--- src/rtl/scr_pkg.sv ---
// scr_pkg: shared LFSR constants, step function, beat struct and FSM states for byte_scrambler.
package scr_pkg;
  localparam int LFSR_W = 8;
  localparam logic [LFSR_W-1:0] TAPS = 8'b0101_1010;
  typedef struct packed {
    logic [7:0] data;
    logic       sof;
    logic       eof;
  } beat_t;
  typedef enum logic {IDLE, IN_FRAME} state_t;
  // Zero is a lockup state for this feedback, so it is replaced by 1.
  function automatic logic [LFSR_W-1:0] lfsr_step(input logic [LFSR_W-1:0] s);
    logic [LFSR_W-1:0] n;
    n = {s[LFSR_W-2:0], ^(s & TAPS)};
    return (n == '0) ? LFSR_W'(1) : n;
  endfunction
endpackage

--- src/rtl/byte_scrambler_if.sv ---
// byte_scrambler_if: valid/ready input and output beat streams of byte_scrambler.
interface byte_scrambler_if;
  logic       in_valid;
  logic       in_ready;
  logic [7:0] in_data;
  logic       in_sof;
  logic       in_eof;
  logic       out_valid;
  logic       out_ready;
  logic [7:0] out_data;
  logic       out_sof;
  logic       out_eof;
  modport slave (input in_valid, in_data, in_sof, in_eof, out_ready,
                 output in_ready, out_valid, out_data, out_sof, out_eof);
  modport master (output in_valid, in_data, in_sof, in_eof, out_ready,
                  input in_ready, out_valid, out_data, out_sof, out_eof);
endinterface

--- src/rtl/scr_skid_fifo.sv ---
// scr_skid_fifo: 2-entry beat FIFO with registered not-full flag.
module scr_skid_fifo import scr_pkg::*; (
  input  logic  clk,
  input  logic  rst_n,
  input  logic  push,
  input  beat_t push_beat,
  input  logic  pop_ready,
  output logic  valid,
  output beat_t pop_beat,
  output logic  not_full
);
  beat_t      mem_q [2];
  beat_t      mem_d [2];
  logic       wr_q, wr_d, rd_q, rd_d, nf_q, nf_d, pop;
  logic [1:0] cnt_q, cnt_d;
  assign valid    = cnt_q != 2'd0;
  assign pop_beat = mem_q[rd_q];
  assign not_full = nf_q;
  always_comb begin
    pop = valid & pop_ready;
    mem_d = mem_q;
    if (push) mem_d[wr_q] = push_beat;
    wr_d = wr_q ^ push;
    rd_d = rd_q ^ pop;
    cnt_d = cnt_q + 2'(push) - 2'(pop);
    nf_d = cnt_d != 2'd2;
  end
  always_ff @(posedge clk or negedge rst_n) begin
    if (!rst_n) begin
      mem_q <= '{default: '0};
      wr_q  <= 1'b0;
      rd_q  <= 1'b0;
      cnt_q <= 2'd0;
      nf_q  <= 1'b1;
    end else begin
      mem_q <= mem_d;
      wr_q  <= wr_d;
      rd_q  <= rd_d;
      cnt_q <= cnt_d;
      nf_q  <= nf_d;
    end
  end
endmodule

--- src/rtl/byte_scrambler.sv ---
// byte_scrambler: framed LFSR byte scrambler with per-SOF reseed and a 2-entry output buffer.
module byte_scrambler import scr_pkg::*; #(
  parameter logic [LFSR_W-1:0] SEED = 8'h01
) (
  input  logic                   clk,
  input  logic                   rst_n,
  input  logic                   scr_en,
  byte_scrambler_if.slave        bus,
  output logic [15:0]            frame_cnt,
  output logic                   err_pulse
);
  state_t            state_q, state_d;
  logic [LFSR_W-1:0] lfsr_q, lfsr_d, key;
  logic              frame_en_q, frame_en_d, err_q, err_d;
  logic [15:0]       frame_cnt_q, frame_cnt_d;
  logic              accept, push, en;
  beat_t             push_beat, out_beat;
  always_comb begin
    accept = bus.in_valid & bus.in_ready;
    push = accept & (bus.in_sof | state_q == IN_FRAME);
    key = bus.in_sof ? SEED : lfsr_q;
    en = bus.in_sof ? scr_en : frame_en_q;
    push_beat = '{data: bus.in_data ^ (en ? key : 8'h00), sof: bus.in_sof, eof: bus.in_eof};
    state_d = push ? (bus.in_eof ? IDLE : IN_FRAME) : state_q;
    lfsr_d = push ? lfsr_step(key) : lfsr_q;
    frame_en_d = (accept & bus.in_sof) ? scr_en : frame_en_q;
    frame_cnt_d = frame_cnt_q + 16'(push & bus.in_eof);
    // Stray beat in IDLE and SOF inside a frame are both framing errors.
    err_d = accept & (bus.in_sof == (state_q == IN_FRAME));
  end
  always_ff @(posedge clk or negedge rst_n) begin
    if (!rst_n) begin
      state_q     <= IDLE;
      lfsr_q      <= SEED;
      frame_en_q  <= 1'b0;
      frame_cnt_q <= 16'd0;
      err_q       <= 1'b0;
    end else begin
      state_q     <= state_d;
      lfsr_q      <= lfsr_d;
      frame_en_q  <= frame_en_d;
      frame_cnt_q <= frame_cnt_d;
      err_q       <= err_d;
    end
  end
  scr_skid_fifo u_fifo (
    .clk       (clk),
    .rst_n     (rst_n),
    .push      (push),
    .push_beat (push_beat),
    .pop_ready (bus.out_ready),
    .valid     (bus.out_valid),
    .pop_beat  (out_beat),
    .not_full  (bus.in_ready)
  );
  assign bus.out_data = out_beat.data;
  assign bus.out_sof  = out_beat.sof;
  assign bus.out_eof  = out_beat.eof;
  assign frame_cnt    = frame_cnt_q;
  assign err_pulse    = err_q;
endmodule

--- src/flat_wrapper.sv ---
// flat-port wrapper written by rule: the top's interface ports become plain ports
module byte_scrambler_flat import scr_pkg::*;
#(
  parameter logic [LFSR_W-1:0] SEED = 8'h01
)
  (clk, rst_n, scr_en, frame_cnt, err_pulse, bus_in_valid, bus_in_data, bus_in_sof, bus_in_eof, bus_out_ready, bus_in_ready, bus_out_valid, bus_out_data, bus_out_sof, bus_out_eof);
  byte_scrambler_if bus_i ();
  input  logic clk;
  input  logic rst_n;
  input  logic scr_en;
  output logic [15:0] frame_cnt;
  output logic err_pulse;
  input wire logic [$bits(bus_i.in_valid)-1:0] bus_in_valid;
  input wire logic [$bits(bus_i.in_data)-1:0] bus_in_data;
  input wire logic [$bits(bus_i.in_sof)-1:0] bus_in_sof;
  input wire logic [$bits(bus_i.in_eof)-1:0] bus_in_eof;
  input wire logic [$bits(bus_i.out_ready)-1:0] bus_out_ready;
  output wire logic [$bits(bus_i.in_ready)-1:0] bus_in_ready;
  output wire logic [$bits(bus_i.out_valid)-1:0] bus_out_valid;
  output wire logic [$bits(bus_i.out_data)-1:0] bus_out_data;
  output wire logic [$bits(bus_i.out_sof)-1:0] bus_out_sof;
  output wire logic [$bits(bus_i.out_eof)-1:0] bus_out_eof;
  assign bus_i.in_valid = bus_in_valid;
  assign bus_i.in_data = bus_in_data;
  assign bus_i.in_sof = bus_in_sof;
  assign bus_i.in_eof = bus_in_eof;
  assign bus_i.out_ready = bus_out_ready;
  assign bus_in_ready = bus_i.in_ready;
  assign bus_out_valid = bus_i.out_valid;
  assign bus_out_data = bus_i.out_data;
  assign bus_out_sof = bus_i.out_sof;
  assign bus_out_eof = bus_i.out_eof;
  byte_scrambler #(.SEED(SEED)) u_core (.clk(clk), .rst_n(rst_n), .scr_en(scr_en), .bus(bus_i), .frame_cnt(frame_cnt), .err_pulse(err_pulse));
endmodule
--- config.mk ---
export PLATFORM = asap7
export DESIGN_NAME = byte_scrambler_flat
export DESIGN_NICKNAME = d
export VERILOG_FILES = /design/src/rtl/scr_pkg.sv /design/src/rtl/byte_scrambler_if.sv /design/src/rtl/scr_skid_fifo.sv /design/src/rtl/byte_scrambler.sv /design/src/flat_wrapper.sv
export SDC_FILE = /design/constraint.sdc
export NUM_CORES = 1
export LEC_CHECK = 0
export ABC_AREA = 1
export ABC_CLOCK_PERIOD_IN_PS = 290
export BUFFER_PORTS_ARGS = -buffer_cell BUFx2_ASAP7_75t_R
export CORE_AREA = 0.8 0.8 10.4 10.6
export CORNER = BC
export CTS_CLUSTER_SIZE = 10
export DETAILED_ROUTE_END_ITERATION = 6
export DIE_AREA = 0 0 11.2 11.4
export PLACE_DENSITY = 0.72
export SYNTH_ARGS = -nofsm -noshare
export SYNTH_HDL_FRONTEND = slang
export SYNTH_HIERARCHICAL = 1
export SYNTH_MINIMUM_KEEP_SIZE = 0
export SYNTH_SLANG_ARGS = --single-unit
--- constraint.sdc ---
# times in ps, capacitances in fF
create_clock -name clk -period 290 [get_ports clk]
set_clock_uncertainty 15 [all_clocks]
set_input_delay 72.5 -clock clk [delete_from_list [all_inputs] [get_ports clk]]
set_output_delay 72.5 -clock clk [all_outputs]
set_load 10 [all_outputs]
==> summary.md, run 1 <==
| Metric | Value |
|---|---|
| Max Slew Vio Count | `0` |
| Post-Route WL | `709 um` |
| Pwr Density | `27200 mW/mm2` |
| Multi-input combinational cell area | `21.5 um2` |
| Hold WC Path Type | `primary input to asynchronous set/reset pin` |
| Final min period | `272 ps` |
| IO Port Bufs | `43` |
| Core ar. | `92.9 um2` |
| First-pass GRT wire length | `1200 um` |
| CTS Buf Count | `5` |
| Layout area overhead | `16.1%` |
| Critical path endpoint category | `output pin` |
| WP data required | `203 ps` |
| Total power | `1.41 mW` |
| Clock Tree Root | `BUFx2` |
| TritonCTS clock tree | `built` |
| RePlAce Congestion | `0.540` |
| Worst Tran Pin Value | `125 ps` |
| CP Launch Type | `register` |
| Routed Antenna Nets | `0` |
| Row cnt | `36` |
| Final Cycle Share | `0.939` |
| Setup bufs post-CTS | `0` |
| Register area | `19.7 um2` |
| Reg2reg setup slack | `55 ps` |
| Nets | `411` |
| M2 wire length | `289 um` |
| Top post-synthesis cells by area | `DFFASRHQNx1 44%, NOR2x1 5.8%, NAND2x1 4.9%, NAND3x1 4.3%, XOR2x2 4.3%` |
| Initial core utilization | `0.483` |
| Synth area leader | `DFFASRHQNx1` |
| M3 WL | `343 um` |
| TritonCTS Sinks | `52` |
| Reg2reg end | `u_core/u_fifo/mem_q[11]` |
| Clock buffer depth | `2` |
| Achievable Freq | `3670 MHz` |
| FF-to-FF Start | `u_core/u_fifo/not_full` |
| Die Ht | `11.4 um` |
| Vias per cell | `5.83` |
| Routed wire length per instance | `1.51 um` |
| Critical Path AT | `185 ps` |
| Gate Count Post-Synth | `302` |
| Syn. warnings | `34` |
| Register-to-Register Path Depth | `8` |
| Routed vias | `2734` |
| Seq/Total Area, Yosys | `0.439` |
| Max_cap viols | `0` |
| Share of cells above drive strength 1 | `0.310` |
| Clk pin slew, worst setup/hold paths | `39 ps` |
| Post-CTS Hold Buffers | `0` |
| Clock Latency Late Sink | `43 ps` |
| Library cells used by synthesis | `33` |
| Static Leak | `25.4 nW` |
| Mean Syn Cell Area | `0.149 um2` |
| Total GRT Usage | `0.0716` |
| DRT Pass-1 Iters | `2` |
| RSZ-0062 raised after global routing | `false` |
| Most frequent cells in the layout | `52 x DFFASRHQNx1, 52 x TIEHIx1, 48 x BUFx2, 43 x INVx1, 30 x NOR2x1` |
| Largest net degree at the start of global routing | `33` |
| Number of global-route vias before repair | `2630` |
| DIE AREA | `128 um2` |
| Total gr overflow | `0` |
| Slew Limit Headroom | `0.609` |
| Top cell type's share of synthesized area | `0.439` |
| Synthesized cell area | `44.9 um2` |
| Post-DP HPWL | `554 um` |
| Setup Crit Path Kind | `register to output pin` |
| H-tree Lvls | `2` |
| Fillers | `528` |
| Chip width | `11.2 um` |
| VDD IR-drop max | `8370 uV` |
| I/O pins | `44` |
| Crit-path max FO | `9` |
| M4 wire len | `54 um` |
| 1st-iter DRT viols | `75` |
| Antenna Cells | `0` |
| Post-CTS sizing | `0` |
| Synth Register Bits | `52` |
| DRC Markers | `0` |
| Status | `finished clean` |
| Setup TNS | `0 ps` |
| Hold violation total from the final report | `0` |
| Final setup viols | `0` |
critical path, cell delays in order, from the launching register on:
cell	delay [ps]
DFFASRHQNx1	59
BUFx3	25
AND2x2	18
AOI21x1	8
BUFx2	28
flip-flops by register name, summed over array words and instances (netlist names):
name                    count
u_core/frame_en_q           1
u_core/u_fifo/not_full      1
u_core/err_pulse            1
u_core/u_fifo/wr_q          1
u_core/u_fifo/cnt_q         2
u_core/lfsr_q               8
u_core/u_fifo/mem_q        20
u_core/frame_cnt           16
u_core/state_q              1
u_core/u_fifo/rd_q          1
report_power, final:
group          internal, mW  switching, mW  total [mW]
sequential            0.387         0.0994       0.486
combinational         0.300          0.502       0.802
clock                0.0322         0.0946       0.127
per-layer routing:
metal | GRT usage | vias up | part of all wire
M4 | 0.0187 | 27 | 0.076
M2 | 0.176 | 1510 | 0.41
M6 | 0 | 0 | 0
M1 | - | 1067 | -
M3 | 0.138 | 130 | 0.48
M5 | 0.0203 | 0 | 0.030
M7 | 0 | - | 0
worst max-delay path by stage:
| stage | from | end |
|---|---|---|
| 3_5_place_dp | bus_in_valid | u_core/u_fifo/mem_q[16] |
| 3_3_place_gp | bus_in_valid | u_core/u_fifo/mem_q[11] |
| 6_report | u_core/u_fifo/rd_q | bus_out_sof |
| 5_1_grt | u_core/u_fifo/rd_q | bus_out_sof |
| 2_1_floorplan | u_core/u_fifo/not_full | u_core/u_fifo/mem_q[0] |
| 4_1_cts | u_core/u_fifo/rd_q | bus_out_sof |
final cells by class:
cell class                      count  area share
Multi-Input combinational cell    190       0.413
Sequential cell                    52       0.378
Timing Repair Buffer               46      0.0663
Inverter                           49      0.0462
Tie cell                           52      0.0437
Tap cell                           72      0.0403
Clock buffer                        5     0.00700
Clock inverter                      3     0.00532
synth_stat cells (all sizes together):
master / count
AND2: 15
AND3: 11
AND4: 1
AND5: 1
AO21: 20
AO22: 1
AOI21: 14
AOI211: 1
BUF: 9
DFFASRHQN: 52
INV: 49
NAND2: 31
NAND3: 13
NOR2: 34
NOR3: 3
OA21: 14
OAI21: 8
OR2: 1
TIEHI: 2
XNOR2: 8
XOR2: 14
cells by family after synthesis:
| group | synth area share |
|---|---|
| simple gates | 0.265 |
| compound gates | 0.135 |
| buf+inv | 0.0796 |
| flops | 0.439 |
| xor+xnor | 0.0793 |
| other cells | 0.00195 |
through the flow:
stage	std cells	hold WS [ps]	setup slack [ps]	utilization	cell area, um2
final	469	19.1	17.8	0.561	52.1
after global routing	469	21.6	8.01	0.561	52.1
after CTS	469	24.0	15.6	0.561	52.1
after detailed placement	461	33.5	27.5	0.554	51.5
after global placement	461	32.6	30.0	0.554	51.5
after floorplan	352	30.8	32.2	-	47.1
Power figures use the tool's default switching activity.
==> run 2: changes to the inputs <==
--- a/config.mk
+++ b/config.mk
@@ -8,14 +8,13 @@
 export ABC_AREA = 1
 export ABC_CLOCK_PERIOD_IN_PS = 290
 export BUFFER_PORTS_ARGS = -buffer_cell BUFx2_ASAP7_75t_R
-export CORE_AREA = 0.8 0.8 10.4 10.6
+export CORE_AREA = 0.8 0.8 10.3 10.5
 export CORNER = BC
 export CTS_CLUSTER_SIZE = 10
 export DETAILED_ROUTE_END_ITERATION = 6
-export DIE_AREA = 0 0 11.2 11.4
+export DIE_AREA = 0 0 11.1 11.3
 export PLACE_DENSITY = 0.72
+export REMOVE_ABC_BUFFERS = 1
 export SYNTH_ARGS = -nofsm -noshare
 export SYNTH_HDL_FRONTEND = slang
-export SYNTH_HIERARCHICAL = 1
-export SYNTH_MINIMUM_KEEP_SIZE = 0
 export SYNTH_SLANG_ARGS = --single-unit
==> summary.md, run 2 <==
| Metric | Value |
|---|---|
| Status | `finished clean` |
| Die Ht | `11.3 um (-0.88%)` |
| Syn. warnings | `1 (-97%)` |
| Simple-Gate Fraction of Synth Area | `0.241 (-0.0240)` |
| DP Worst Slack | `44.1 ps (+16.6 ps)` |
| Mean Syn Cell Area | `0.148 um2 (-0.59%)` |
| Sequential share of power | `0.343 (about the same)` |
| IO Port Bufs | `43 (unchanged)` |
| Row cnt | `35 (-2.8%)` |
| Ys flop type | `DFFASRHQNx1` |
| Switching part of the total | `0.490 (-0.00156)` |
| Crit-path cells | `BUFx3, NOR2x1, AO21x1, BUFx2` |
| Post-DP HPWL | `561 um (+1.2%)` |
| Fillers | `455 (-14%)` |
| Achievable Freq | `3560 MHz (-3.1%)` |
| Core ar. | `89.3 um2 (-3.9%)` |
| Hold violation total from the final report | `0 (unchanged)` |
| Async SR Flop Fraction | `1.00 (unchanged)` |
| Worst Tran Pin Value | `77.6 ps (-47.4 ps)` |
| Register area | `19.7 um2 (unchanged)` |
| XOR/XNOR Fraction of Synth Area | `0.0964 (+0.0171)` |
| TritonCTS clock tree | `built` |
| Clock power share | `0.080 (-0.010)` |
| Max_cap viols | `0 (unchanged)` |
| CP Launch Type | `register` |
| DIE AREA | `125 um2 (-1.8%)` |
| Critical path endpoint category | `output pin` |
| Hold WC Path Type | `primary input to asynchronous set/reset pin` |
| Post-CTS Hold Buffers | `0 (unchanged)` |
| Clock buffer depth | `2 (unchanged)` |
| Post-Route WL | `721 um (+1.7%)` |
| Logic pwr share | `0.577 (+0.010)` |
| Post-synthesis adder-cell area fraction | `0 (unchanged)` |
| Synth area leader | `DFFASRHQNx1` |
| RSZ-0062 raised after global routing | `false` |
| Psw | `703 uW (+0.98%)` |
| P_int | `730 uW (+1.6%)` |
| Final min period | `281 ps (+8.59 ps)` |
| Largest family of logic cells by synthesized area | `simple AND/OR/NAND/NOR gates` |
| Max reg flops | `20 (unchanged)` |
| Seq/Total Area, Yosys | `0.451 (+0.0116)` |
| Top post-synthesis cells by area | `DFFASRHQNx1 45%, NOR2x1 8.6%, XOR2x2 7.7%, AO21x1 6.6%, INVx1 4.7%` |
| Clock Latency Late Sink | `43 ps (about the same)` |
| CTS Buf Count | `5 (unchanged)` |
| Crit-path max cell delay | `57 ps (about the same)` |
| TritonCTS Sinks | `52 (unchanged)` |
| Gate Count Post-Synth | `296 (-2.0%)` |
| DRC Markers | `0 (unchanged)` |
| Static Leak | `24.1 nW (-5.4%)` |
| Layout area overhead | `17.2%` |
| Commonest cells in the netlist | `52 x DFFASRHQNx1, 47 x INVx1, 43 x NOR2x1` |
| Slew Limit Headroom | `0.758 (+0.148)` |
| VDD IR-drop max | `7320 uV (-13%)` |
| Share of cells above drive strength 1 | `0.260 (-0.0503)` |
| Post-CTS sizing | `0 (unchanged)` |
| Final Cycle Share | `0.968 (+0.0296)` |
| Clock Tree Root | `BUFx2` |
| 1st-iter DRT viols | `31 (-59%)` |
| Synthesized cell area | `43.7 um2 (-2.6%)` |
| Clk pin slew, worst setup/hold paths | `34 ps (-5 ps)` |
| DRT Pass-1 Iters | `3 (+1)` |
| Vias per cell | `5.88 (+0.81%)` |
| Slowest-stage cell, CP | `DFFASRHQNx1` |
| Crit-path max FO | `18 (+9)` |
| Top cell type's share of synthesized area | `0.451 (+0.0116)` |
| Synth Register Bits | `52 (unchanged)` |
| Compound-Gate Fraction of Synth Area | `0.137 (+0.00222)` |
| Top-count cell post-synth | `DFFASRHQNx1` |
| Setup Crit Path Kind | `register to output pin` |
| I/O pins | `44 (unchanged)` |
| Final WS setup | `9.20 ps (-8.59 ps)` |
| Most frequent cells in the layout | `52 x DFFASRHQNx1, 52 x TIEHIx1, 48 x BUFx2, 47 x INVx1, 43 x NOR2x1` |
| Total GRT Usage | `0.0745 (+0.00287)` |
| Final setup viols | `0 (unchanged)` |
| Antenna Cells | `0 (unchanged)` |
| WP data required | `203 ps (about the same)` |
| Initial core utilization | `0.490 (+0.00658)` |
| Nets | `408 (-0.73%)` |
| Chip width | `11.1 um (-0.89%)` |
| Max Slew Vio Count | `0 (unchanged)` |
| Largest net degree at the start of global routing | `33 (unchanged)` |
| Number of global-route vias before repair | `2612 (-0.68%)` |
| Library cells used by synthesis | `31 (-6.1%)` |
| Total power | `1.43 mW (+1.3%)` |
| First-pass GRT wire length | `1200 um (-0.17%)` |
| Setup bufs post-CTS | `0 (unchanged)` |
| Routed wire length per instance | `1.56 um (+3.0%)` |
| H-tree Lvls | `2 (unchanged)` |
| RePlAce Congestion | `0.549 (+1.6%)` |
| Pwr Density | `28000 mW/mm2 (+3.0%)` |
| Routed vias | `2721 (-0.48%)` |
| Routed Antenna Nets | `0 (unchanged)` |
| Top reg by flops | `u_core.u_fifo.mem_q` |
| Setup TNS | `0 ps (unchanged)` |
| Total gr overflow | `0 (unchanged)` |
| Critical Path AT | `193 ps (+9 ps)` |
| Multi-input combinational cell area | `20.7 um2 (-3.5%)` |
-- run 2: changes by cell type after synthesis, moves of 6 or more --
cell,delta
AND2x2,-15
AO21x1,+13
AOI21x1,-9
NOR2x1,+13
OA21x2,-8
XNOR2x2,-6
XOR2x2,+9
-- run 2: final cells by class --
class / instances / area share
repair buffers: 47 / 0.0691
well taps: 70 / 0.0398
clock buffers: 5 / 0.00711
inverters: 52 / 0.0472
clock inverters: 2 / 0.00284
tie cells: 52 / 0.0444
flip-flops and latches: 52 / 0.385
multi-input cells: 183 / 0.405
-- run 2: metrics by stage --
stage / utilization / instances / hold slack, ps / area, um2
2_1_floorplan: - / 339 / 25.1 / 45.2
3_3_place_gp: 0.568 / 456 / 27.0 / 50.7
3_5_place_dp: 0.568 / 456 / 27.6 / 50.7
4_1_cts: 0.574 / 463 / 19.9 / 51.2
5_1_grt: 0.574 / 463 / 17.0 / 51.2
6_report: 0.574 / 463 / 17.9 / 51.2
-- run 2: power by group through the flow --
stage                     Combinational, mW  Clock (mW)  Sequential [mW]
after CTS                             0.832       0.115            0.493
after global routing                  0.860       0.123            0.499
after detailed placement              0.830           0            0.501
after global placement                0.823           0            0.499
final                                 0.827       0.115            0.492
after floorplan                       0.686           0            0.504
-- run 2: worst max-delay path: cells and delay by family (launching register included) --
family                 cells  cell delay, ps
buffers and inverters      2              56
AO/OA/AOI/OAI              1              17
flip-flops                 1              57
AND/OR/NAND/NOR            1              14
-- run 2: metal layers --
layer / GRT usage / vias to the layer above / share of wire / wire length, um
M6: 0 / 0 / 0 / 0
M1: - / 1051 / - / -
M5: 0.0180 / 0 / 0.022 / 16
M3: 0.149 / 141 / 0.50 / 357
M7: 0 / - / 0 / 0
M4: 0.0233 / 31 / 0.093 / 67
M2: 0.175 / 1498 / 0.39 / 280
-- run 2: logic make-up (layout without fill, tap and decap cells) --
kind of cell | count (synthesis) | in the layout
AOI/OAI and AO/OA | 60 | 60
xor gates and xnor gates | 26 | 26
DFF | 52 | 52
and+or+nand+nor | 97 | 97
buffers and inverters | 60 | 106
other | 1 | 52
-- run 2: final timing paths --
path	to	slack, ps	from	cells past startpoint
setup / recovery	bus_out_data[0]	9	u_core.u_fifo.rd_q	4
hold / removal	u_core.frame_cnt[11]	18	rst_n	1
setup reg to reg	u_core.lfsr_q[3]	74	u_core.state_q	6
hold reg to reg	u_core.frame_cnt[14]	29	u_core.frame_cnt[14]	1
max in group asynchronous	u_core.lfsr_q[5]	183	rst_n	2
min in group clk	u_core.frame_en_q	25	scr_en	2
==> run 3: changes to the inputs <==
--- a/config.mk
+++ b/config.mk
@@ -13,8 +13,8 @@
 export CTS_CLUSTER_SIZE = 10
 export DETAILED_ROUTE_END_ITERATION = 6
 export DIE_AREA = 0 0 11.1 11.3
+export GPL_TIMING_DRIVEN = 0
 export PLACE_DENSITY = 0.72
-export REMOVE_ABC_BUFFERS = 1
 export SYNTH_ARGS = -nofsm -noshare
 export SYNTH_HDL_FRONTEND = slang
 export SYNTH_SLANG_ARGS = --single-unit
==> summary.md, run 3 (synthesis gave the netlist of run 2 again) <==
| Metric | Value |
|---|---|
| Status | `finished clean` |
| DRT Pass-1 Iters | `2 (-1)` |
| M4 wire len | `53 um (-21%)` |
| Largest net degree at the start of global routing | `53 (+61%)` |
| Static Leak | `24.6 nW (+2.3%)` |
| Worst path most repeated cell | `BUFx2` |
| Max reg flops | `20 (unchanged)` |
| Hold slack final | `27.1 ps (+9.15 ps)` |
| Critical path endpoint category | `output pin` |
| Nets | `411 (+0.74%)` |
| Initial core utilization | `0.490 (unchanged)` |
| M2 wire length | `258 um (-7.9%)` |
| TritonCTS Sinks | `52 (unchanged)` |
| Final min period | `275 ps (-5.92 ps)` |
| Placed cells | `459 (+0.66%)` |
| RSZ-0062 raised after global routing | `false` |
| Final Cycle Share | `0.948 (-0.0204)` |
| Setup TNS | `0 ps (unchanged)` |
| Total gr overflow | `0 (unchanged)` |
| Clock power share | `0.097 (+0.017)` |
| WP data required | `203 ps (about the same)` |
| Switching part of the total | `0.481 (-0.00916)` |
| DIE AREA | `125 um2 (unchanged)` |
| CP Launch Type | `register` |
| Crit-path max cell delay | `51 ps (-6 ps)` |
| CTS Buf Count | `5 (unchanged)` |
| 1st-iter DRT viols | `34 (+9.7%)` |
| Sequential share of power | `0.331 (-0.012)` |
| Clock Tree Root | `BUFx2` |
| I/O pins | `44 (unchanged)` |
| Top reg by flops | `u_core.u_fifo.mem_q` |
| RePlAce Congestion | `0.556 (+1.4%)` |
| Hold violation total from the final report | `0 (unchanged)` |
| First-pass GRT wire length | `1230 um (+3.2%)` |
| Psw | `705 uW (+0.36%)` |
| Worst Tran Pin Value | `174 ps (+96.2 ps)` |
| Buf+Inv Stages, Crit Path | `2 (unchanged)` |
| Post-CTS Hold Buffers | `0 (unchanged)` |
| Chip width | `11.1 um (unchanged)` |
| Most frequent cells in the layout | `52 x BUFx2, 52 x DFFASRHQNx1, 52 x TIEHIx1, 47 x INVx1, 43 x NOR2x1` |
| Slowest-stage cell, CP | `DFFASRHQNx1` |
| Delay-heaviest family, CP | `buffers and inverters` |
| Routed Antenna Nets | `0 (unchanged)` |
| P_int | `760 uW (+4.1%)` |
| Post-Route WL | `713 um (-1.1%)` |
| VDD IR-drop max | `8500 uV (+16%)` |
| Number of global-route vias before repair | `2673 (+2.3%)` |
| Fillers | `516 (+13%)` |
| Pwr Density | `28300 mW/mm2 (+1.1%)` |
| Vias per cell | `5.85 (-0.42%)` |
| Setup Crit Path Kind | `register to output pin` |
| Post-DP HPWL | `544 um (-2.9%)` |
| Slew Limit Headroom | `0.457 (-0.301)` |
| Core ar. | `89.3 um2 (unchanged)` |
| Row cnt | `35 (unchanged)` |
| Clk pin slew, worst setup/hold paths | `35 ps (about the same)` |
| Clock buffer depth | `2 (unchanged)` |
| Post-CTS sizing | `0 (unchanged)` |
| IO Port Bufs | `42 (-2.3%)` |
| Share of cells above drive strength 1 | `0.267 (+0.00746)` |
| H-tree Lvls | `2 (unchanged)` |
| M3 WL | `377 um (+5.6%)` |
| Final Instance Count excl. Fillers | `467 (+0.86%)` |
| Routed wire length per instance | `1.53 um (-2.0%)` |
| Post-route cell area | `51.8 um2 (+1.1%)` |
| Post-DP Area | `51.1 um2 (+0.63%)` |
| Critical Path AT | `187 ps (-6 ps)` |
| Die Ht | `11.3 um (unchanged)` |
| Hold WC Path Type | `primary input to register` |
| Crit-path cells | `BUFx2, NOR2x1, AO21x1, BUFx2` |
| Max Slew Vio Count | `0 (unchanged)` |
| Routed vias | `2733 (+0.44%)` |
| TritonCTS clock tree | `built` |
| Clock Latency Late Sink | `42 ps (about the same)` |
| Antenna Cells | `0 (unchanged)` |
| Max_cap viols | `0 (unchanged)` |
| Final setup viols | `0 (unchanged)` |
| Setup bufs post-CTS | `0 (unchanged)` |
| Logic pwr share | `0.572 (-0.005)` |
| DRC Markers | `0 (unchanged)` |
| Layout area overhead | `18.5%` |
| Total GRT Usage | `0.0757 (+0.00122)` |
| Achievable Freq | `3640 MHz (+2.2%)` |
| Crit-path max FO | `10 (-8)` |
| Fin util | `0.580 (+0.00637)` |
| Reg2reg setup slack | `77 ps (+3 ps)` |
-- run 3: cell count changes in the layout (fill, tap and decap cells not counted) --
cell	delta
BUFx12	+1
BUFx12f	+1
BUFx2	+4
BUFx3	-1
BUFx6f	-1
INVx3	-1
INVx4	+1
-- run 3: final timing paths --
kind	end	startpoint	depth (start not counted)
worst max register to register	u_core.frame_cnt[4]	u_core.state_q	6
worst max-delay path	bus_out_data[4]	u_core.u_fifo.rd_q	4
worst min register to register	u_core.frame_cnt[14]	u_core.frame_cnt[14]	1
max in group asynchronous	u_core.lfsr_q[0]	rst_n	1
worst min-delay path	u_core.frame_en_q	scr_en	2
min in group asynchronous	u_core.frame_cnt[6]	rst_n	1
-- run 3: routing by layer --
layer | vias up | part of all wire | track usage
M7 | - | 0 | 0
M6 | 0 | 0 | 0
M5 | 0 | 0.032 | 0.0221
M4 | 25 | 0.074 | 0.0220
M3 | 113 | 0.53 | 0.164
M2 | 1535 | 0.36 | 0.161
M1 | 1060 | - | -
-- run 3: power by group through the flow --
| stage | clock network (mW) | registers [mW] | logic (mW) |
|---|---|---|---|
| after floorplan | 0 | 0.484 | 0.722 |
| after global placement | 0 | 0.493 | 0.836 |
| after detailed placement | 0 | 0.495 | 0.840 |
| after CTS | 0.144 | 0.486 | 0.843 |
| after global routing | 0.151 | 0.493 | 0.872 |
| final | 0.142 | 0.486 | 0.838 |
-- run 3: cell type report --
| class | instances | area, um2 | area share |
|---|---|---|---|
| Tie cell | 52 | 2.27 | 0.0439 |
| Buffer | 8 | 0.802 | 0.0155 |
| Timing Repair Buffer | 42 | 3.06 | 0.0591 |
| Tap cell | 70 | 2.04 | 0.0394 |
| Sequential cell | 52 | 19.7 | 0.380 |
| Multi-Input combinational cell | 183 | 20.7 | 0.400 |
| Inverter | 52 | 2.42 | 0.0467 |
| Clock inverter | 2 | 0.160 | 0.00310 |
| Clock buffer | 6 | 0.598 | 0.0115 |
-- run 3: per-stage QoR --
stage          power, mW  worst slack (ps)
3_3_place_gp        1.33              54.5
5_1_grt             1.52              6.48
2_1_floorplan       1.21              73.6
6_report            1.47              15.1
4_1_cts             1.47              14.0
3_5_place_dp        1.34              52.7
-- run 3: worst reg2reg max path, stage by stage, from the launching register on --
cell and delay [ps]:
DFFASRHQNx1 57, INVx1 18, NOR2x2 13, NOR2x2 20
NAND3x2 25, NOR3x1 25, XOR2x2 29
